Note: the PDK is modified. The flow below ran on IHP SG13G2 with a modified .lib file, in which the cells' delays, pin capacitances and power were randomly rescaled. The results are therefore not those of the original IHP SG13G2. The other PDK files (.lef, .gds, wire RC) are unchanged.

**src/rtl/d_cache_write_buffer_pkg.sv**
```systemverilog
// Shared widths, AXI ID and FSM state types for the d_cache write-back buffer.
// Latency: n/a (types and constants only).
// Backpressure: n/a.
`ifndef ADDR_WIDTH
`define ADDR_WIDTH 32
`endif
`ifndef DATA_WIDTH
`define DATA_WIDTH 32
`endif

package d_cache_write_buffer_pkg;
  localparam int ADDR_W = `ADDR_WIDTH;
  localparam int DATA_W = `DATA_WIDTH;

  // Every burst this block issues to memory carries ID 0.
  localparam logic [3:0] WB_AXI_ID = 4'd0;

  typedef enum logic [1:0] {F_IDLE, F_DATA, F_RESP} fill_state_t;
  typedef enum logic [1:0] {D_IDLE, D_ADDR, D_DATA, D_RESP} drain_state_t;
endpackage

```
**src/rtl/d_cache_write_buffer_if.sv**
```systemverilog
// One AXI port (AW, W, B, AR) as seen between the cache, this buffer and memory.
// Latency: n/a (wires only).
// Backpressure: plain valid/ready on every channel.
interface d_cache_write_buffer_if;
  import d_cache_write_buffer_pkg::*;

  logic              awvalid;
  logic              awready;
  logic [ADDR_W-1:0] awaddr;
  logic [7:0]        awlen;
  logic [3:0]        awid;
  logic              wvalid;
  logic              wready;
  logic [DATA_W-1:0] wdata;
  logic              wlast;
  logic [3:0]        wid;
  logic              bvalid;
  logic              bready;
  logic              arvalid;
  logic              arready;
  logic [ADDR_W-1:0] araddr;
  logic [7:0]        arlen;
  logic [3:0]        arid;

  modport master (
    output awvalid, awaddr, awlen, awid, wvalid, wdata, wlast, wid, bready,
           arvalid, araddr, arlen, arid,
    input  awready, wready, bvalid, arready
  );

  modport slave (
    input  awvalid, awaddr, awlen, awid, wvalid, wdata, wlast, wid, bready,
           arvalid, araddr, arlen, arid,
    output awready, wready, bvalid, arready
  );
endinterface

```
**src/rtl/d_cache_write_buffer_wb_line_store.sv**
```systemverilog
// Word storage for all buffered lines, indexed by {entry, beat}.
// Latency: write lands on the next edge; read is combinational.
// Backpressure: none, the FSMs in the parent decide when to write and read.
module d_cache_write_buffer_wb_line_store
  import d_cache_write_buffer_pkg::*;
#(
  parameter int IDX_W = 3
) (
  input  logic              clk,
  input  logic              we,
  input  logic [IDX_W-1:0]  waddr,
  input  logic [DATA_W-1:0] wdata,
  input  logic [IDX_W-1:0]  raddr,
  output logic [DATA_W-1:0] rdata
);
  logic [DATA_W-1:0] mem_q [1 << IDX_W];

  // Single write port, fed by the fill FSM.
  always_ff @(posedge clk) begin
    if (we) mem_q[waddr] <= wdata;
  end

  assign rdata = mem_q[raddr];
endmodule

```
**src/rtl/d_cache_write_buffer.sv**
```systemverilog
// Posted write-back buffer: captures cache flush bursts, drains them to memory in order, holds hazarding reads.
// Latency: cache B one cycle after the last W beat; reads with no hazard pass through combinationally.
// Backpressure: c_awready low when all entries are full; AR held while its line is buffered; memory stalls drain only.
module d_cache_write_buffer
  import d_cache_write_buffer_pkg::*;
#(
  parameter int BLOCK_OFFSET_WIDTH = 2,
  parameter int DEPTH              = 2
) (
  input  logic                    clk,
  input  logic                    rst_n,
  d_cache_write_buffer_if.slave   c_if,
  d_cache_write_buffer_if.master  m_if
);
  localparam int LINE_SIZE = 1 << BLOCK_OFFSET_WIDTH;
  localparam int PTR_W     = (DEPTH > 1) ? $clog2(DEPTH) : 1;
  localparam int CNT_W     = $clog2(DEPTH + 1);
  localparam int LA_LSB    = BLOCK_OFFSET_WIDTH + 2;
  localparam int LA_W      = ADDR_W - LA_LSB;
  localparam int IDX_W     = PTR_W + BLOCK_OFFSET_WIDTH;
  localparam logic [BLOCK_OFFSET_WIDTH-1:0] LAST_BEAT = BLOCK_OFFSET_WIDTH'(LINE_SIZE - 1);

  fill_state_t                   fill_state_q, fill_state_d;
  drain_state_t                  drain_state_q, drain_state_d;
  logic [BLOCK_OFFSET_WIDTH-1:0] fbeat_q, fbeat_d, dbeat_q, dbeat_d;
  logic [PTR_W-1:0]              wr_ptr_q, wr_ptr_d, rd_ptr_q, rd_ptr_d;
  logic [CNT_W-1:0]              count_q, count_d;
  logic [DEPTH-1:0]              valid_q, valid_d;
  logic [LA_W-1:0]               line_addr_q [DEPTH];
  logic [LA_W-1:0]               line_addr_d [DEPTH];
  logic                          active_q, active_d;
  logic                          fill_done, drain_done, st_we, aw_ok, ar_hit;
  logic [LA_W-1:0]               ar_line;
  logic [DATA_W-1:0]             rd_word;
  logic                          unused_sigs;

  function automatic logic [PTR_W-1:0] ptr_inc(input logic [PTR_W-1:0] p);
    if (p == PTR_W'(DEPTH - 1)) return '0;
    return p + 1'b1;
  endfunction

  d_cache_write_buffer_wb_line_store #(.IDX_W(IDX_W)) u_store (
    .clk   (clk),
    .we    (st_we),
    .waddr ({wr_ptr_q, fbeat_q}),
    .wdata (c_if.wdata),
    .raddr ({rd_ptr_q, dbeat_q}),
    .rdata (rd_word)
  );

  // Fill FSM: accept one flush burst from the cache into entry[wr_ptr], then answer B.
  always_comb begin
    fill_state_d = fill_state_q;
    fbeat_d      = fbeat_q;
    wr_ptr_d     = wr_ptr_q;
    fill_done    = 1'b0;
    st_we        = 1'b0;
    aw_ok        = 1'b0;
    c_if.awready = 1'b0;
    c_if.wready  = 1'b0;
    c_if.bvalid  = 1'b0;
    for (int i = 0; i < DEPTH; i++) line_addr_d[i] = line_addr_q[i];
    case (fill_state_q)
      F_IDLE: begin
        // Registered count only: an entry freed this cycle is usable next cycle.
        aw_ok        = active_q && (count_q < CNT_W'(DEPTH));
        c_if.awready = aw_ok;
        if (c_if.awvalid && aw_ok) begin
          line_addr_d[wr_ptr_q] = c_if.awaddr[ADDR_W-1:LA_LSB];
          fbeat_d               = '0;
          fill_state_d          = F_DATA;
        end
      end
      F_DATA: begin
        c_if.wready = 1'b1;
        if (c_if.wvalid) begin
          st_we   = 1'b1;
          fbeat_d = fbeat_q + 1'b1;
          if (c_if.wlast || fbeat_q == LAST_BEAT) begin
            fill_done    = 1'b1;
            wr_ptr_d     = ptr_inc(wr_ptr_q);
            fill_state_d = F_RESP;
          end
        end
      end
      F_RESP: begin
        c_if.bvalid = 1'b1;
        if (c_if.bready) fill_state_d = F_IDLE;
      end
      default: fill_state_d = F_IDLE;
    endcase
  end

  // Drain FSM: send entry[rd_ptr] to memory as one AW, LINE_SIZE W beats, then wait for B.
  always_comb begin
    drain_state_d = drain_state_q;
    dbeat_d       = dbeat_q;
    rd_ptr_d      = rd_ptr_q;
    drain_done    = 1'b0;
    m_if.awvalid  = 1'b0;
    m_if.wvalid   = 1'b0;
    m_if.bready   = 1'b0;
    case (drain_state_q)
      D_IDLE: begin
        if (valid_q[rd_ptr_q]) begin
          dbeat_d       = '0;
          drain_state_d = D_ADDR;
        end
      end
      D_ADDR: begin
        m_if.awvalid = 1'b1;
        if (m_if.awready) drain_state_d = D_DATA;
      end
      D_DATA: begin
        m_if.wvalid = 1'b1;
        if (m_if.wready) begin
          if (dbeat_q == LAST_BEAT) drain_state_d = D_RESP;
          else                      dbeat_d       = dbeat_q + 1'b1;
        end
      end
      D_RESP: begin
        m_if.bready = 1'b1;
        if (m_if.bvalid) begin
          drain_done    = 1'b1;
          rd_ptr_d      = ptr_inc(rd_ptr_q);
          drain_state_d = D_IDLE;
        end
      end
      default: drain_state_d = D_IDLE;
    endcase
  end

  // Entry valid bits and occupancy; fill and drain never target the same entry.
  always_comb begin
    valid_d  = valid_q;
    active_d = 1'b1;
    if (drain_done) valid_d[rd_ptr_q] = 1'b0;
    if (fill_done)  valid_d[wr_ptr_q] = 1'b1;
    count_d = count_q + CNT_W'(fill_done) - CNT_W'(drain_done);
  end

  // Read hazard: a read to any buffered line waits until that line has reached memory.
  // The entry in F_RESP is already valid, so only the F_DATA entry needs its own term.
  always_comb begin
    ar_line = c_if.araddr[ADDR_W-1:LA_LSB];
    ar_hit  = 1'b0;
    for (int i = 0; i < DEPTH; i++) begin
      if (valid_q[i] && line_addr_q[i] == ar_line) ar_hit = 1'b1;
    end
    if (fill_state_q == F_DATA && line_addr_q[wr_ptr_q] == ar_line) ar_hit = 1'b1;
  end

  assign m_if.arvalid = active_q & c_if.arvalid & ~ar_hit;
  assign c_if.arready = active_q & m_if.arready & ~ar_hit;
  assign m_if.araddr  = c_if.araddr;
  assign m_if.arlen   = c_if.arlen;
  assign m_if.arid    = c_if.arid;

  assign m_if.awaddr = {line_addr_q[rd_ptr_q], {LA_LSB{1'b0}}};
  assign m_if.awlen  = 8'(LINE_SIZE);
  assign m_if.awid   = WB_AXI_ID;
  assign m_if.wid    = WB_AXI_ID;
  assign m_if.wdata  = rd_word;
  assign m_if.wlast  = (drain_state_q == D_DATA) && (dbeat_q == LAST_BEAT);

  // Burst length/ID from the cache are fixed by the line geometry and ignored here.
  assign unused_sigs = ^{c_if.awlen, c_if.awid, c_if.wid, c_if.awaddr[LA_LSB-1:0]};

  // State registers; reset abandons any burst in flight on either side.
  always_ff @(posedge clk or negedge rst_n) begin
    if (!rst_n) begin
      fill_state_q  <= F_IDLE;
      drain_state_q <= D_IDLE;
      fbeat_q       <= '0;
      dbeat_q       <= '0;
      wr_ptr_q      <= '0;
      rd_ptr_q      <= '0;
      count_q       <= '0;
      valid_q       <= '0;
      active_q      <= 1'b0;
      for (int i = 0; i < DEPTH; i++) line_addr_q[i] <= '0;
    end else begin
      fill_state_q  <= fill_state_d;
      drain_state_q <= drain_state_d;
      fbeat_q       <= fbeat_d;
      dbeat_q       <= dbeat_d;
      wr_ptr_q      <= wr_ptr_d;
      rd_ptr_q      <= rd_ptr_d;
      count_q       <= count_d;
      valid_q       <= valid_d;
      active_q      <= active_d;
      for (int i = 0; i < DEPTH; i++) line_addr_q[i] <= line_addr_d[i];
    end
  end
endmodule

```
**src/flat_wrapper.sv**
```systemverilog
// flat-port wrapper written by rule: the top's interface ports become plain ports
module d_cache_write_buffer_flat import d_cache_write_buffer_pkg::*;
#(
  parameter int BLOCK_OFFSET_WIDTH = 2,
  parameter int DEPTH              = 2
)
  (clk, rst_n, c_if_awvalid, c_if_awaddr, c_if_awlen, c_if_awid, c_if_wvalid, c_if_wdata, c_if_wlast, c_if_wid, c_if_bready, c_if_arvalid, c_if_araddr, c_if_arlen, c_if_arid, c_if_awready, c_if_wready, c_if_bvalid, c_if_arready, m_if_awvalid, m_if_awaddr, m_if_awlen, m_if_awid, m_if_wvalid, m_if_wdata, m_if_wlast, m_if_wid, m_if_bready, m_if_arvalid, m_if_araddr, m_if_arlen, m_if_arid, m_if_awready, m_if_wready, m_if_bvalid, m_if_arready);
  d_cache_write_buffer_if c_if_i ();
  d_cache_write_buffer_if m_if_i ();
  input  logic clk;
  input  logic rst_n;
  input wire logic [$bits(c_if_i.awvalid)-1:0] c_if_awvalid;
  input wire logic [$bits(c_if_i.awaddr)-1:0] c_if_awaddr;
  input wire logic [$bits(c_if_i.awlen)-1:0] c_if_awlen;
  input wire logic [$bits(c_if_i.awid)-1:0] c_if_awid;
  input wire logic [$bits(c_if_i.wvalid)-1:0] c_if_wvalid;
  input wire logic [$bits(c_if_i.wdata)-1:0] c_if_wdata;
  input wire logic [$bits(c_if_i.wlast)-1:0] c_if_wlast;
  input wire logic [$bits(c_if_i.wid)-1:0] c_if_wid;
  input wire logic [$bits(c_if_i.bready)-1:0] c_if_bready;
  input wire logic [$bits(c_if_i.arvalid)-1:0] c_if_arvalid;
  input wire logic [$bits(c_if_i.araddr)-1:0] c_if_araddr;
  input wire logic [$bits(c_if_i.arlen)-1:0] c_if_arlen;
  input wire logic [$bits(c_if_i.arid)-1:0] c_if_arid;
  output wire logic [$bits(c_if_i.awready)-1:0] c_if_awready;
  output wire logic [$bits(c_if_i.wready)-1:0] c_if_wready;
  output wire logic [$bits(c_if_i.bvalid)-1:0] c_if_bvalid;
  output wire logic [$bits(c_if_i.arready)-1:0] c_if_arready;
  output wire logic [$bits(m_if_i.awvalid)-1:0] m_if_awvalid;
  output wire logic [$bits(m_if_i.awaddr)-1:0] m_if_awaddr;
  output wire logic [$bits(m_if_i.awlen)-1:0] m_if_awlen;
  output wire logic [$bits(m_if_i.awid)-1:0] m_if_awid;
  output wire logic [$bits(m_if_i.wvalid)-1:0] m_if_wvalid;
  output wire logic [$bits(m_if_i.wdata)-1:0] m_if_wdata;
  output wire logic [$bits(m_if_i.wlast)-1:0] m_if_wlast;
  output wire logic [$bits(m_if_i.wid)-1:0] m_if_wid;
  output wire logic [$bits(m_if_i.bready)-1:0] m_if_bready;
  output wire logic [$bits(m_if_i.arvalid)-1:0] m_if_arvalid;
  output wire logic [$bits(m_if_i.araddr)-1:0] m_if_araddr;
  output wire logic [$bits(m_if_i.arlen)-1:0] m_if_arlen;
  output wire logic [$bits(m_if_i.arid)-1:0] m_if_arid;
  input wire logic [$bits(m_if_i.awready)-1:0] m_if_awready;
  input wire logic [$bits(m_if_i.wready)-1:0] m_if_wready;
  input wire logic [$bits(m_if_i.bvalid)-1:0] m_if_bvalid;
  input wire logic [$bits(m_if_i.arready)-1:0] m_if_arready;
  assign c_if_i.awvalid = c_if_awvalid;
  assign c_if_i.awaddr = c_if_awaddr;
  assign c_if_i.awlen = c_if_awlen;
  assign c_if_i.awid = c_if_awid;
  assign c_if_i.wvalid = c_if_wvalid;
  assign c_if_i.wdata = c_if_wdata;
  assign c_if_i.wlast = c_if_wlast;
  assign c_if_i.wid = c_if_wid;
  assign c_if_i.bready = c_if_bready;
  assign c_if_i.arvalid = c_if_arvalid;
  assign c_if_i.araddr = c_if_araddr;
  assign c_if_i.arlen = c_if_arlen;
  assign c_if_i.arid = c_if_arid;
  assign c_if_awready = c_if_i.awready;
  assign c_if_wready = c_if_i.wready;
  assign c_if_bvalid = c_if_i.bvalid;
  assign c_if_arready = c_if_i.arready;
  assign m_if_awvalid = m_if_i.awvalid;
  assign m_if_awaddr = m_if_i.awaddr;
  assign m_if_awlen = m_if_i.awlen;
  assign m_if_awid = m_if_i.awid;
  assign m_if_wvalid = m_if_i.wvalid;
  assign m_if_wdata = m_if_i.wdata;
  assign m_if_wlast = m_if_i.wlast;
  assign m_if_wid = m_if_i.wid;
  assign m_if_bready = m_if_i.bready;
  assign m_if_arvalid = m_if_i.arvalid;
  assign m_if_araddr = m_if_i.araddr;
  assign m_if_arlen = m_if_i.arlen;
  assign m_if_arid = m_if_i.arid;
  assign m_if_i.awready = m_if_awready;
  assign m_if_i.wready = m_if_wready;
  assign m_if_i.bvalid = m_if_bvalid;
  assign m_if_i.arready = m_if_arready;
  d_cache_write_buffer #(.BLOCK_OFFSET_WIDTH(BLOCK_OFFSET_WIDTH), .DEPTH(DEPTH)) u_core (.clk(clk), .rst_n(rst_n), .c_if(c_if_i), .m_if(m_if_i));
endmodule
```
**config.mk**
```make
export PLATFORM = ihp-sg13g2
export DESIGN_NAME = d_cache_write_buffer_flat
export DESIGN_NICKNAME = d
export VERILOG_FILES = /design/src/rtl/d_cache_write_buffer_pkg.sv /design/src/rtl/d_cache_write_buffer_if.sv /design/src/rtl/d_cache_write_buffer_wb_line_store.sv /design/src/rtl/d_cache_write_buffer.sv /design/src/flat_wrapper.sv
export SDC_FILE = /design/constraint.sdc
export NUM_CORES = 1
export LEC_CHECK = 0
export BUFFER_PORTS_ARGS = -buffer_cell sg13g2_buf_4
export CAP_MARGIN = 15
export CORE_MARGIN = 22
export CORE_UTILIZATION = 45
export DETAILED_ROUTE_END_ITERATION = 16
export GPL_TIMING_DRIVEN = 0
export LIB_FILES = /design/modified/sg13g2_stdcell_typ_1p20V_25C.lib
export PLACE_DENSITY = 0.65
export SETUP_SLACK_MARGIN = 0.02
export SYNTH_ARGS = -nofsm -noshare
export SYNTH_HDL_FRONTEND = slang
export SYNTH_HIERARCHICAL = 1
export SYNTH_SLANG_ARGS = --single-unit
```
**constraint.sdc**
```tcl
create_clock -name clk -period 2.2 [get_ports clk]
set_input_delay 0.22 -clock clk [delete_from_list [all_inputs] [get_ports clk]]
set_output_delay 0.22 -clock clk [all_outputs]
set_load 0.05 [all_outputs]
```
**ihp-sg13g2_excerpts/config.mk**
```make
# Some lines of ihp-sg13g2/config.mk
# A value set with ?= is a default, which the design's own settings replace.
export DONT_USE_CELLS += \
sg13g2_lgcp_1 \
sg13g2_sighold \
sg13g2_slgcp_1 \
sg13g2_dfrbp_2
export MIN_ROUTING_LAYER    ?= Metal2
export MAX_ROUTING_LAYER    ?= Metal5
```
**ihp-sg13g2_excerpts/tech.lef**
```lef
# Some lines of ihp-sg13g2/lef/sg13g2_tech.lef
LAYER Metal1
  TYPE ROUTING ;
  DIRECTION HORIZONTAL ;
  PITCH 0.42 ;
  WIDTH 0.16 ;
END Metal1
LAYER Metal2
  TYPE ROUTING ;
  DIRECTION VERTICAL ;
  PITCH 0.48 ;
  WIDTH 0.20 ;
END Metal2
LAYER Metal3
  TYPE ROUTING ;
  DIRECTION HORIZONTAL ;
  PITCH 0.42 ;
  WIDTH 0.20 ;
END Metal3
LAYER Metal4
  TYPE ROUTING ;
  DIRECTION VERTICAL ;
  PITCH 0.48 ;
  WIDTH 0.20 ;
END Metal4
LAYER Metal5
  TYPE ROUTING ;
  DIRECTION HORIZONTAL ;
  PITCH 0.42 ;
  WIDTH 0.20 ;
END Metal5
# Some lines of ihp-sg13g2/lef/sg13g2_stdcell.lef
SITE CoreSite
  CLASS CORE ;
  SIZE 0.48 BY 3.78 ;
END CoreSite
```
**ihp-sg13g2_excerpts/setRC.tcl**
```tcl
# Some lines of ihp-sg13g2/setRC.tcl
# kohm/um and pF/um, for estimates until the routed wires are extracted.
set_layer_rc -layer Metal2 -resistance 2.53519E-03 -capacitance 1.69121E-04
set_layer_rc -layer Metal3 -resistance 1.54329E-03 -capacitance 1.82832E-04
set_layer_rc -layer Metal4 -resistance 6.31424E-04 -capacitance 1.66454E-04
set_layer_rc -layer Metal5 -resistance 6.84051E-04 -capacitance 8.57431E-05
set_wire_rc -signal -resistance 2.07259E-03 -capacitance 1.73072E-04
set_wire_rc -clock -resistance 2.48603E-03 -capacitance 1.44812E-04
```
**ihp-sg13g2_excerpts/modified/cells.lib**
```liberty
/* modified .lib: these are not the original PDK's values */
/* Excerpt of the modified library that the flow read. It holds, for a selection of cell families,
   the type with the most total area after synthesis. It also covers part of the worst setup path
   after synthesis. Some of that path's arcs have their delay table, with only the index points near
   the path's slews and loads. Of an arc's conditions, only those that set its delay on the path are
   kept. Further tables are examples, with their first few index points only. Everything else is
   left out. */
/* /design/modified/sg13g2_stdcell_typ_1p20V_25C.lib (modified) */
library (sg13g2_stdcell_typ_1p20V_25C) {
  delay_model : table_lookup;
  capacitive_load_unit (1,pf);
  leakage_power_unit : "1pW";
  time_unit : "1ns";
  voltage_unit : "1V";
  input_threshold_pct_fall : 50;
  input_threshold_pct_rise : 50;
  nom_voltage : 1.2;
  output_threshold_pct_fall : 50;
  output_threshold_pct_rise : 50;
  slew_lower_threshold_pct_fall : 20;
  slew_lower_threshold_pct_rise : 20;
  slew_upper_threshold_pct_fall : 80;
  slew_upper_threshold_pct_rise : 80;
  power_lut_template (POWER_7x7ds1) {
    variable_1 : input_transition_time;
    variable_2 : total_output_net_capacitance;
  }
  lu_table_template (TIMING_DELAY_7x7ds1) {
    variable_1 : input_net_transition;
    variable_2 : total_output_net_capacitance;
  }
  power_lut_template (passive_POWER_7x1ds1) {
    variable_1 : input_transition_time;
  }
  cell (sg13g2_a21oi_1) {
    area : 9.072;
    cell_leakage_power : 80.1339;
    pin (Y) {
      direction : "output";
      function : "!((A1*A2)+B1)";
      timing () {
        related_pin : "A1";
        timing_sense : negative_unate;
        timing_type : combinational;
        cell_rise (TIMING_DELAY_7x7ds1) {
          index_1 ("0.0186, 0.0966, 0.174");
          index_2 ("0.001, 0.0234");
          values ( \
            "0.0572304, 0.218018", \
            "0.0886303, 0.257618", \
            "0.105819, 0.290911" \
          );
        }
      }
    }
    pin (A1) {
      direction : "input";
      capacitance : 0.00274267;
    }
    pin (A2) {
      direction : "input";
      capacitance : 0.00277504;
    }
    pin (B1) {
      direction : "input";
      capacitance : 0.00261924;
    }
  }
  cell (sg13g2_and2_1) {
    area : 9.072;
    cell_leakage_power : 92.1987;
    pin (X) {
      direction : "output";
      function : "(A*B)";
      timing () {
        related_pin : "A";
        timing_sense : positive_unate;
        timing_type : combinational;
        cell_rise (TIMING_DELAY_7x7ds1) {
          index_1 ("0.0186, 0.0966, 0.174");
          index_2 ("0.001, 0.0234, 0.039");
          values ( \
            "0.0490601, 0.0999607, 0.132301", \
            "0.0728805, 0.124501, 0.156785", \
            "0.0885121, 0.140744, 0.173196" \
          );
        }
      }
    }
    pin (A) {
      direction : "input";
      capacitance : 0.00231373;
    }
    pin (B) {
      direction : "input";
      capacitance : 0.00230787;
    }
  }
  cell (sg13g2_buf_1) {
    area : 7.2576;
    cell_leakage_power : 80.5314;
    pin (X) {
      direction : "output";
      function : "A";
    }
    pin (A) {
      direction : "input";
      capacitance : 0.00187861;
    }
  }
  cell (sg13g2_buf_16) {
    area : 45.36;
    pin (X) {
      direction : "output";
      function : "A";
      timing () {
        related_pin : "A";
        timing_sense : positive_unate;
        timing_type : combinational;
        cell_rise (TIMING_DELAY_7x7ds1) {
          index_1 ("0.0186, 0.0966, 0.174");
          index_2 ("0.001, 0.3744");
          values ( \
            "0.0548502, 0.127343", \
            "0.0917378, 0.1654", \
            "0.115665, 0.191304" \
          );
        }
      }
    }
    pin (A) {
      direction : "input";
      capacitance : 0.0141514;
    }
  }
  cell (sg13g2_dfrbpq_1) {
    area : 48.9888;
    cell_leakage_power : 260.363;
    pin (Q) {
      direction : "output";
      function : "IQ";
      timing () {
        related_pin : "CLK";
        timing_sense : non_unate;
        timing_type : rising_edge;
        cell_rise (TIMING_DELAY_7x7ds1) {
          index_1 ("0.0186, 0.0966, 0.174");
          index_2 ("0.001, 0.0234, 0.039");
          values ( \
            "0.121923, 0.172814, 0.2066", \
            "0.151229, 0.202568, 0.236445", \
            "0.171251, 0.222495, 0.256363" \
          );
        }
      }
    }
    pin (CLK) {
      direction : "input";
      capacitance : 0.0026035;
      internal_power () {
        rise_power (passive_POWER_7x1ds1) {
          index_1 ("0.0186, 0.0966, 0.174");
          values ( \
            "0.0214308, 0.0206814, 0.0207326" \
          );
        }
      }
    }
    pin (D) {
      direction : "input";
      capacitance : 0.00133444;
    }
    pin (RESET_B) {
      direction : "input";
      capacitance : 0.00478146;
    }
    ff (IQ,IQN) {
      clear : "RESET_B'";
      clocked_on : "CLK";
      next_state : "D";
    }
  }
  cell (sg13g2_inv_1) {
    area : 5.4432;
    cell_leakage_power : 32.1316;
    pin (Y) {
      direction : "output";
      function : "!(A)";
      timing () {
        related_pin : "A";
        timing_sense : negative_unate;
        timing_type : combinational;
        cell_rise (TIMING_DELAY_7x7ds1) {
          index_1 ("0.0186, 0.0966");
          index_2 ("0.001, 0.0234, 0.039");
          values ( \
            "0.0263228, 0.108668, 0.164015", \
            "0.0509868, 0.163045, 0.220598" \
          );
        }
      }
    }
    pin (A) {
      direction : "input";
      capacitance : 0.00272408;
    }
  }
  cell (sg13g2_mux2_1) {
    area : 18.144;
    cell_leakage_power : 238.949;
    pin (X) {
      direction : "output";
      function : "(!S*A0)+(S*A1)";
      internal_power () {
        related_pin : "S";
        rise_power (POWER_7x7ds1) {
          index_1 ("0.0186, 0.0966");
          index_2 ("0.001, 0.0234");
          values ( \
            "0.0147951, 0.0154155", \
            "0.0146463, 0.0152352" \
          );
        }
      }
    }
    pin (A0) {
      direction : "input";
      capacitance : 0.00228005;
    }
    pin (A1) {
      direction : "input";
      capacitance : 0.00236538;
    }
    pin (S) {
      direction : "input";
      capacitance : 0.00414125;
    }
  }
  cell (sg13g2_mux2_2) {
    area : 19.9584;
    pin (X) {
      direction : "output";
      function : "(!S*A0)+(S*A1)";
      timing () {
        related_pin : "S";
        timing_sense : negative_unate;
        timing_type : combinational;
        when : "(A0 * !A1)";
        cell_fall (TIMING_DELAY_7x7ds1) {
          index_1 ("0.0186, 0.0966");
          index_2 ("0.001, 0.0468");
          values ( \
            "0.174356, 0.260024", \
            "0.210716, 0.296658" \
          );
        }
      }
    }
    pin (A0) {
      direction : "input";
      capacitance : 0.00227311;
    }
    pin (A1) {
      direction : "input";
      capacitance : 0.00235772;
    }
    pin (S) {
      direction : "input";
      capacitance : 0.00413459;
    }
  }
  cell (sg13g2_nand4_1) {
    area : 10.8864;
    cell_leakage_power : 78.7517;
    pin (Y) {
      direction : "output";
      function : "!(A*B*C*D)";
      timing () {
        related_pin : "B";
        timing_sense : negative_unate;
        timing_type : combinational;
        cell_fall (TIMING_DELAY_7x7ds1) {
          index_1 ("0.0186, 0.0966");
          index_2 ("0.001, 0.0234");
          values ( \
            "0.0527052, 0.184407", \
            "0.0718573, 0.208106" \
          );
        }
      }
    }
    pin (A) {
      direction : "input";
      capacitance : 0.00203843;
    }
    pin (B) {
      direction : "input";
      capacitance : 0.00213734;
    }
    pin (C) {
      direction : "input";
      capacitance : 0.00215064;
    }
    pin (D) {
      direction : "input";
      capacitance : 0.00212953;
    }
  }
  cell (sg13g2_nor2_2) {
    area : 10.8864;
    cell_leakage_power : 129.372;
    pin (Y) {
      direction : "output";
      function : "!(A+B)";
    }
    pin (A) {
      direction : "input";
      capacitance : 0.00383019;
    }
    pin (B) {
      direction : "input";
      capacitance : 0.00369885;
    }
  }
  cell (sg13g2_nor3_2) {
    area : 16.3296;
    pin (Y) {
      direction : "output";
      function : "!(A+B+C)";
      timing () {
        related_pin : "A";
        timing_sense : negative_unate;
        timing_type : combinational;
        cell_rise (TIMING_DELAY_7x7ds1) {
          index_1 ("0.0186, 0.0966, 0.174");
          index_2 ("0.001, 0.0468, 0.078");
          values ( \
            "0.0635366, 0.249807, 0.374764", \
            "0.0863503, 0.274703, 0.400112", \
            "0.0998953, 0.294483, 0.41993" \
          );
        }
      }
    }
    pin (A) {
      direction : "input";
      capacitance : 0.0038014;
    }
    pin (B) {
      direction : "input";
      capacitance : 0.00379619;
    }
    pin (C) {
      direction : "input";
      capacitance : 0.00367742;
    }
  }
  cell (sg13g2_o21ai_1) {
    area : 9.072;
    cell_leakage_power : 108.91;
    pin (Y) {
      direction : "output";
      function : "!((A1+A2)*B1)";
      timing () {
        related_pin : "A1";
        timing_sense : negative_unate;
        timing_type : combinational;
        cell_rise (TIMING_DELAY_7x7ds1) {
          index_1 ("0.0186, 0.0966");
          index_2 ("0.001, 0.0234, 0.039");
          values ( \
            "0.0487943, 0.163248, 0.241618", \
            "0.0696043, 0.186903, 0.265481" \
          );
        }
      }
    }
    pin (A1) {
      direction : "input";
      capacitance : 0.00256238;
    }
    pin (A2) {
      direction : "input";
      capacitance : 0.00253886;
    }
    pin (B1) {
      direction : "input";
      capacitance : 0.00243932;
    }
  }
  cell (sg13g2_or2_1) {
    area : 9.072;
    cell_leakage_power : 109.15;
    pin (X) {
      direction : "output";
      function : "(A+B)";
    }
    pin (A) {
      direction : "input";
      capacitance : 0.00239469;
    }
    pin (B) {
      direction : "input";
      capacitance : 0.00222821;
    }
  }
  cell (sg13g2_or4_1) {
    area : 14.5152;
    pin (X) {
      direction : "output";
      function : "(A+B+C+D)";
      timing () {
        related_pin : "B";
        timing_sense : positive_unate;
        timing_type : combinational;
        cell_fall (TIMING_DELAY_7x7ds1) {
          index_1 ("0.0186, 0.0966");
          index_2 ("0.001, 0.0234");
          values ( \
            "0.203084, 0.300449", \
            "0.232793, 0.330334" \
          );
        }
      }
    }
    pin (A) {
      direction : "input";
      capacitance : 0.00251021;
    }
    pin (B) {
      direction : "input";
      capacitance : 0.00242224;
    }
    pin (C) {
      direction : "input";
      capacitance : 0.00239046;
    }
    pin (D) {
      direction : "input";
      capacitance : 0.00231082;
    }
  }
  cell (sg13g2_tiehi) {
    area : 7.2576;
    cell_leakage_power : 48.1949;
    pin (L_HI) {
      direction : "output";
      function : "1";
    }
  }
  cell (sg13g2_xnor2_1) {
    area : 14.5152;
    cell_leakage_power : 128.546;
    pin (Y) {
      direction : "output";
      function : "!(A^B)";
      timing () {
        related_pin : "B";
        timing_sense : non_unate;
        timing_type : combinational;
        cell_rise (TIMING_DELAY_7x7ds1) {
          index_1 ("0.0186, 0.0966, 0.174");
          index_2 ("0.001, 0.0234");
          values ( \
            "0.0438402, 0.167595", \
            "0.0701584, 0.201087", \
            "0.086664, 0.232962" \
          );
        }
      }
      internal_power () {
        related_pin : "B";
        rise_power (POWER_7x7ds1) {
          index_1 ("0.0186, 0.0966, 0.174");
          index_2 ("0.001, 0.0234");
          values ( \
            "0.00867058, 0.00863454", \
            "0.00830304, 0.00847488", \
            "0.00830912, 0.00849008" \
          );
        }
      }
    }
    pin (A) {
      direction : "input";
      capacitance : 0.00387904;
    }
    pin (B) {
      direction : "input";
      capacitance : 0.00351093;
    }
  }
}
```
Results with the modified .lib:
## Yosys cells after proc, flatten, opt, wreduce, memory -nomap -nowiden

Memories as Yosys holds them, arrays and structs flattened.
Index checks and enable logic that the tools add are counted.

- Register bits after elaboration: 71
- Input port bits: 135
- Memory bits (writable): 256
- Memories kept: 1

- $lt $le $gt $ge: 8
- Bitwise operators: 10
- Reductions and logical operators: 21
- Multiplexer cells: 64
- Equality and inequality tests: 20
- Add/sub/neg operators: 6

Memories:

| name | depth | bits a word | read ports | clocked after memory_dff | write ports | RTL line | RTL |
|---|---|---|---|---|---|---|---|
| u_core.u_store.mem_q | 8 | 32 | 1 | 0 | 1 | d_cache_write_buffer_wb_line_store.sv:16 | `logic [DATA_W-1:0] mem_q [1 << IDX_W];` |

Operator list:

| operator | count |
|---|---|
| 28-bit two-way mux | 7 |
| 28-bit == test | 3 |
| 56-bit bitwise mux | 1 |
| 1-bit two-way mux | 33 |
| 2-bit two-way mux | 16 |
| 28-bit demux with 1-bit select | 1 |
| 2-bit != test, second input constant | 7 |
| 2-bit == test, second input constant | 5 |
| 1-bit logical AND | 9 |
| 2-bit case mux with 2 select lines | 2 |
| 2-bit case mux with 4 select lines | 1 |
| 4-bit AND reduction | 2 |
| 2-bit by 1-bit != test with 1-bit output, second input constant | 3 |
| 2-bit case mux with 3 select lines | 1 |
| 3-bit AND reduction | 2 |
| 5-bit AND reduction | 1 |
| 2-bit by 1-bit adder with 2-bit output, second input constant | 2 |
| 1-bit AND | 4 |
| 2-bit by 1-bit == test with 1-bit output, second input constant | 2 |
| 2-bit >= comparator, second input constant | 2 |
| 2-bit zero test | 2 |
| 1-bit by 2-bit < comparator with 1-bit output, second input constant | 2 |
| 1-bit inverter with 2-bit output | 2 |
| 2-bit AND reduction | 2 |
| other kinds (13) | 17 |

## Longest topological paths before layout

- Depth in word-level cells: 9
- Mapped depth: 9
- Depth with buffers taken out: 6

## Cells and area by module

The synthesis kept the hierarchy.

Modules (own cells, without submodules):

| module | cells an instance | instances | seq. area each (um2) | area an instance (um2) |
|---|---|---|---|---|
| d_cache_write_buffer_wb_line_store | 705 | 1 | 12,541.1 | 21,907.1 |
| d_cache_write_buffer | 422 | 1 | 3,478.2 | 8,093.9 |

## Least setup slack after synthesis

Ideal clock, no wire load.

- Path type: reg2out
- From: reg u_core.wr_ptr_q
- To: out m_if_arvalid
- Cell stages (with the launch flop): 9
- Data arrival time: 1.101 ns
- Path slack: 0.879 ns
- Cell sequence: dfrbpq_1 > buf_16 > buf_16 > mux2_2 > xnor2_1 > nand4_1 > or4_1 > nor3_2 > nor2_1

- Word-level cells in the longest chain between the ends: 9

RTL lines:

| element | RTL line | RTL |
|---|---|---|
| start, declared | d_cache_write_buffer.sv:26 | `logic [PTR_W-1:0] wr_ptr_q, wr_ptr_d, rd_ptr_q, rd_ptr_d;` |
| start signal, assigned | d_cache_write_buffer.sv:187 | `wr_ptr_q <= wr_ptr_d;` |
| 1-bit inverter with 2-bit output (not written as such) | d_cache_write_buffer.sv:150 | `if (fill_state_q == F_DATA && line_addr_q[wr_ptr_q] == ar_line) ar_hit = 1'b1;` |
| 28-bit two-way mux (not written as such) (3 in series) | d_cache_write_buffer.sv:150 |  |
| 28-bit == test | d_cache_write_buffer.sv:150 |  |
| 1-bit logical AND | d_cache_write_buffer.sv:150 |  |
| 1-bit two-way mux | d_cache_write_buffer.sv:150 |  |
| 1-bit inverter | d_cache_write_buffer.sv:153 | `assign m_if.arvalid = active_q & c_if.arvalid & ~ar_hit;` |
| 1-bit AND | d_cache_write_buffer.sv:153 |  |
| end, declared | flat_wrapper.sv:38 | `output wire logic [$bits(m_if_i.arvalid)-1:0] m_if_arvalid;` |

No other way between the ends. The select of a mux whose other input is x is not followed.

## Final worst setup path

- From: reg u_core.rd_ptr_q
- To: out m_if_wdata[21]

- Word-level cells in the longest chain between the ends: 1

RTL lines:

| element | RTL line | RTL |
|---|---|---|
| start, declared | d_cache_write_buffer.sv:26 |  |
| start signal, assigned | d_cache_write_buffer.sv:188 | `rd_ptr_q <= rd_ptr_d;` |
| memory read 8 x 32 bit | n/a |  |
| end, declared | flat_wrapper.sv:34 | `output wire logic [$bits(m_if_i.wdata)-1:0] m_if_wdata;` |

No other way between the ends.

## The excerpt's cells in the synthesized netlist

Instances and area:

| cell type | count | area (um2) |
|---|---|---|
| dfrbpq_1 | 327 | 16,019.3 |
| mux2_1 | 374 | 6,785.9 |
| xnor2_1 | 72 | 1,045.1 |
| buf_1 | 103 | 747.5 |
| buf_16 | 15 | 680.4 |
| mux2_2 | 17 | 339.3 |
| nand4_1 | 14 | 152.4 |
| a21oi_1 | 9 | 81.6 |
| nor2_2 | 6 | 65.3 |
| o21ai_1 | 6 | 54.4 |
| inv_1 | 6 | 32.7 |
| and2_1 | 3 | 27.2 |
| or2_1 | 3 | 27.2 |
| nor3_2 | 1 | 16.3 |
| or4_1 | 1 | 14.5 |
| tiehi | 2 | 14.5 |
| other types (20) | 168 | 3,897.2 |
| all cells | 1,127 | 30,001.0 |

## Cell delays on the worst setup path before layout

Ideal clock, no wire load.

- Path type: reg2out
- Launch clock arrival: 0.0000 ns

Arcs:

| cell type | pins | transitions | input transition (ns) | fanout | output load (pF) | arc delay (ns) | arrival at the output (ns) |
|---|---|---|---|---|---|---|---|
| dfrbpq_1 | CLK to Q | rise to rise | 0.0000 | 5 | 0.0261 | 0.1715 | 0.1715 |
| buf_16 | A to X | rise to rise | 0.0888 | 6 | 0.0352 | 0.0948 | 0.2663 |
| buf_16 | A to X | rise to rise | 0.0254 | 10 | 0.0448 | 0.0666 | 0.3329 |
| mux2_2 | S to X | rise to fall | 0.0249 | 1 | 0.0035 | 0.1820 | 0.5148 |
| xnor2_1 | B to Y | fall to rise | 0.0410 | 1 | 0.0022 | 0.0582 | 0.5730 |
| nand4_1 | B to Y | rise to fall | 0.0488 | 1 | 0.0024 | 0.0684 | 0.6414 |
| or4_1 | B to X | fall to fall | 0.0514 | 1 | 0.0038 | 0.2280 | 0.8693 |
| nor3_2 | A to Y | fall to rise | 0.0502 | 2 | 0.0040 | 0.0849 | 0.9542 |
| nor2_1 | A to Y | rise to fall | 0.0598 | 1 | 0.0500 | 0.1472 | 1.1014 |

- Data arrival time: 1.1014 ns
- Required time: 1.9800 ns
- Path slack: 0.8786 ns

Results with the modified .lib:
==> impl_metrics.tcl <==
set metrics [dict create \
    status "finished, final reports clean" \
    whs_ps 89.9 \
    irDropWorstVdd_mv 18.1 \
    antenna_found_initial 0 \
    wl_metal3_um 28600 \
    routed-wl-metal4_um 264 \
    hold_viol 0 \
    critPathKind "register to output port" \
    drt-metal2-wl_um 31500 \
    wire_per_inst_um 35.5 \
    grt_max_degree 9 \
    gr-usage-all-layers_pct 8.63 \
    synth_xor_area_share_pct 3.73 \
    start_kind "register" \
    core_area_sq_mm 0.0663 \
    setup_viol 0 \
    routed_wl_um 60400 \
    synth-simple-area-share_pct 2.52 \
    leakagePower_nw 1700 \
    cts_inserted_buffers 50 \
    hold_path.class "primary input to register" \
    grt_pass1_vias 11100 \
    area_growth_pct 24.9 \
    fanout_violations 0 \
    slowest_stage "mux4_1" \
    path_clk_slew_ps 20 \
    via_per_inst 5.69 \
    tns_ps 0 \
    skew_ps 12.9 \
    total_power_mw 43.2 \
    gr-total-overflow 0 \
    syn_area_per_cell_sq_um 26.6 \
    drv_slew 0 \
    dr.pass1.iters 4 \
    syn_inst 1127 \
    yosysSeqAreaShare_pct 53.4 \
    power_density_mw_per_mm2 1150 \
    critPathArrivalTime_ps 1790 \
    cts_hold_repair.buffers 0 \
    clockBufferDepth 3 \
    fill_cells 3241 \
    final_cell_area_sq_mm 0.0375 \
    synth_compound_gate_area_share_pct 0.647 \
    worst_setup_path_end_kind "output port" \
    htree_levels 3 \
    cts_resized 5 \
    netlist_area_sq_mm 0.0300 \
    placed_area_sq_mm 0.0351 \
    cts_setup_buffers 0 \
    drc 0 \
    cts_tree "done" \
    dieArea_sq_mm 0.0913 \
    grt_pass1_wl_um 88200 \
    cp.required_ps 1980 \
    vias 9695 \
    cts_sinks 327 \
    rows 68 \
    ys_ff_latch 327 \
    drive_gt1_share_pct 19.6 \
    max_slew.worst_pin.slew_ps 361 \
    cts_root_buf "buf_8" \
    synth_comb_area_leader "multiplexers" \
    die_width_um 302 \
    fin_crit_ps 2010 \
    path_cells "buf_16 > buf_2 > buf_16 > buf_2 > mux4_1 > mux2_1 > buf_4" \
    antenna_cells 0 \
    ys_warn_count 5 \
    synth.distinct_cells 36 \
    drtIter0Drc 358 \
    max-slew-margin-rel_pct 85.6 \
    die_h_um 302 \
    timing.fmax_mhz 497 \
    synthMuxAreaShare_pct 31.9 \
    place_congestion 0.593 \
    final_nets 1832 \
    post-route-period-util_pct 91.5 \
    portBuffers 179 \
    io_pins 268 \
    path_max_fanout 8 \
    start_util_pct 45.3 \
    drv_cap 0 \
    rsz0062_at_grt "true" \
    clk_latency_ps 300 \
    tap_cells 0 \
    cpPeakStageDelay_ps 340 \
    ant_nets 0 \
    dp_hpwl_um 46800 \
]
## stage by stage
stage | std cells | util, % | setup WS, ps
after floorplan | 1401 | - | 879
after global placement | 1580 | 52.2 | 657
after detailed placement | 1645 | 52.9 | 16.0
after CTS | 1703 | 56.5 | 26.6
after global routing | 1703 | 56.6 | 5.09
final | 1703 | 56.6 | 188
## flip-flops by register name, indices dropped and copies added, names as in the netlist
register,flops
u_core/rd_ptr_q,1
u_core/line_addr_q,56
u_core/wr_ptr_q,1
u_core/u_store/mem_q,256
u_core/valid_q,2
u_core/fbeat_q,2
u_core/count_q,2
u_core/drain_state_q,2
u_core/active_q,1
u_core/dbeat_q,2
u_core/fill_state_q,2
## power breakdown
part           total, mW  switching, mW  internal, mW
clock network       6.82           1.64          5.18
logic               12.5           4.09          8.41
registers           23.8          0.940          22.9
## critical path: cells and delay by family (launching register included)
family	cells	cell delay [ps]
multiplexers	2	520
flip-flops	1	170
buffers and inverters	5	800
## layout make-up
cell class	instances	area, sq um	share of cell area [%]
clock inverters	1	5.44	0.0145
clock buffers	57	2390	6.38
plain buffers	163	2300	6.13
inverters	6	32.7	0.0872
flip-flops and latches	327	16000	42.7
multi-input cells	628	11600	31.0
tie cells	277	2010	5.36
repair buffers	244	3090	8.24
## layout by cell type, fill, tap and decap left out
cell type / instances
and2_1: 3
nor4_1: 5
nor2_1: 7
buf_2: 14
tiehi: 258
a22oi_1: 3
nand4_1: 14
or2_1: 3
tielo: 19
mux4_1: 64
nor2b_1: 4
nor3_2: 1
nand2_2: 2
nand3b_1: 1
nor2_2: 6
buf_16: 63
buf_8: 35
mux2_1: 374
mux2_2: 17
buf_1: 158
nand3_1: 10
a21oi_1: 9
nor4_2: 1
xor2_1: 5
nand2b_1: 7
nand2b_2: 1
a21o_1: 2
dfrbpq_1: 327
inv_1: 7
nor3_1: 2
buf_4: 194
and3_1: 2
o21ai_1: 6
nand2_1: 6
xnor2_1: 72
or4_1: 1
## worst paths after layout
check                           cells past startpoint  slack, ps                         from                                  end
worst max-delay path                                7        190  u_core/rd_ptr_q$_DFFE_PN0P_                       m_if_wdata[21]
worst min-delay path                                2         90                  m_if_bvalid  u_core/drain_state_q[1]$_DFFE_PN0P_
worst max register to register                     11        300  u_core/wr_ptr_q$_DFFE_PN0P_   u_core/line_addr_q[37]$_DFFE_PN0P_
worst min register to register                      1        230  u_core/count_q[1]$_DFF_PN0_          u_core/count_q[1]$_DFF_PN0_
max in group asynchronous                           5       1290                        rst_n    u_core/line_addr_q[3]$_DFFE_PN0P_
min in group asynchronous                           3        390                        rst_n    u_core/line_addr_q[9]$_DFFE_PN0P_
## metal layers
| metal | vias to the layer above | GRT usage, % | share of wire, % |
|---|---|---|---|
| Metal2 | 4475 | 20.0 | 52 |
| Metal4 | 0 | 0 | 0.44 |
| Metal1 | 5182 | - | - |
| Metal5 | - | 0 | 0 |
| Metal3 | 38 | 15.0 | 47 |
## cell usage after synthesis, drive strengths merged
library cell  number  area share (%)
dfrbpq           327              53
mux2             391              24
nor3               3            0.11
buf              163             7.7
nor4               6            0.25
nand3             10            0.30
and2               3           0.091
a22oi              3            0.11
nor2b              4            0.12
a21o               2           0.085
o21ai              6            0.18
xnor2             72             3.5
nor2              13            0.39
nand4             14            0.51
nand2b             8            0.26
tiehi              2           0.048
nand3b             1           0.042
or2                3           0.091
a21oi              9            0.27
inv                6            0.11
or4                1           0.048
tielo              1           0.024
nand2              8            0.22
mux4              64             8.1
and3               2           0.085
xor2               5            0.24
## cell families (layout without fill, tap and decap cells)
group | Yosys count | after routing
AOI/OAI and AO/OA | 20 | 20
xor gates and xnor gates | 77 | 77
buffers and inverters | 169 | 471
DFF | 327 | 327
muxes | 455 | 455
other | 3 | 277
and+or+nand+nor | 76 | 76
(Power assumes the default switching activity.)
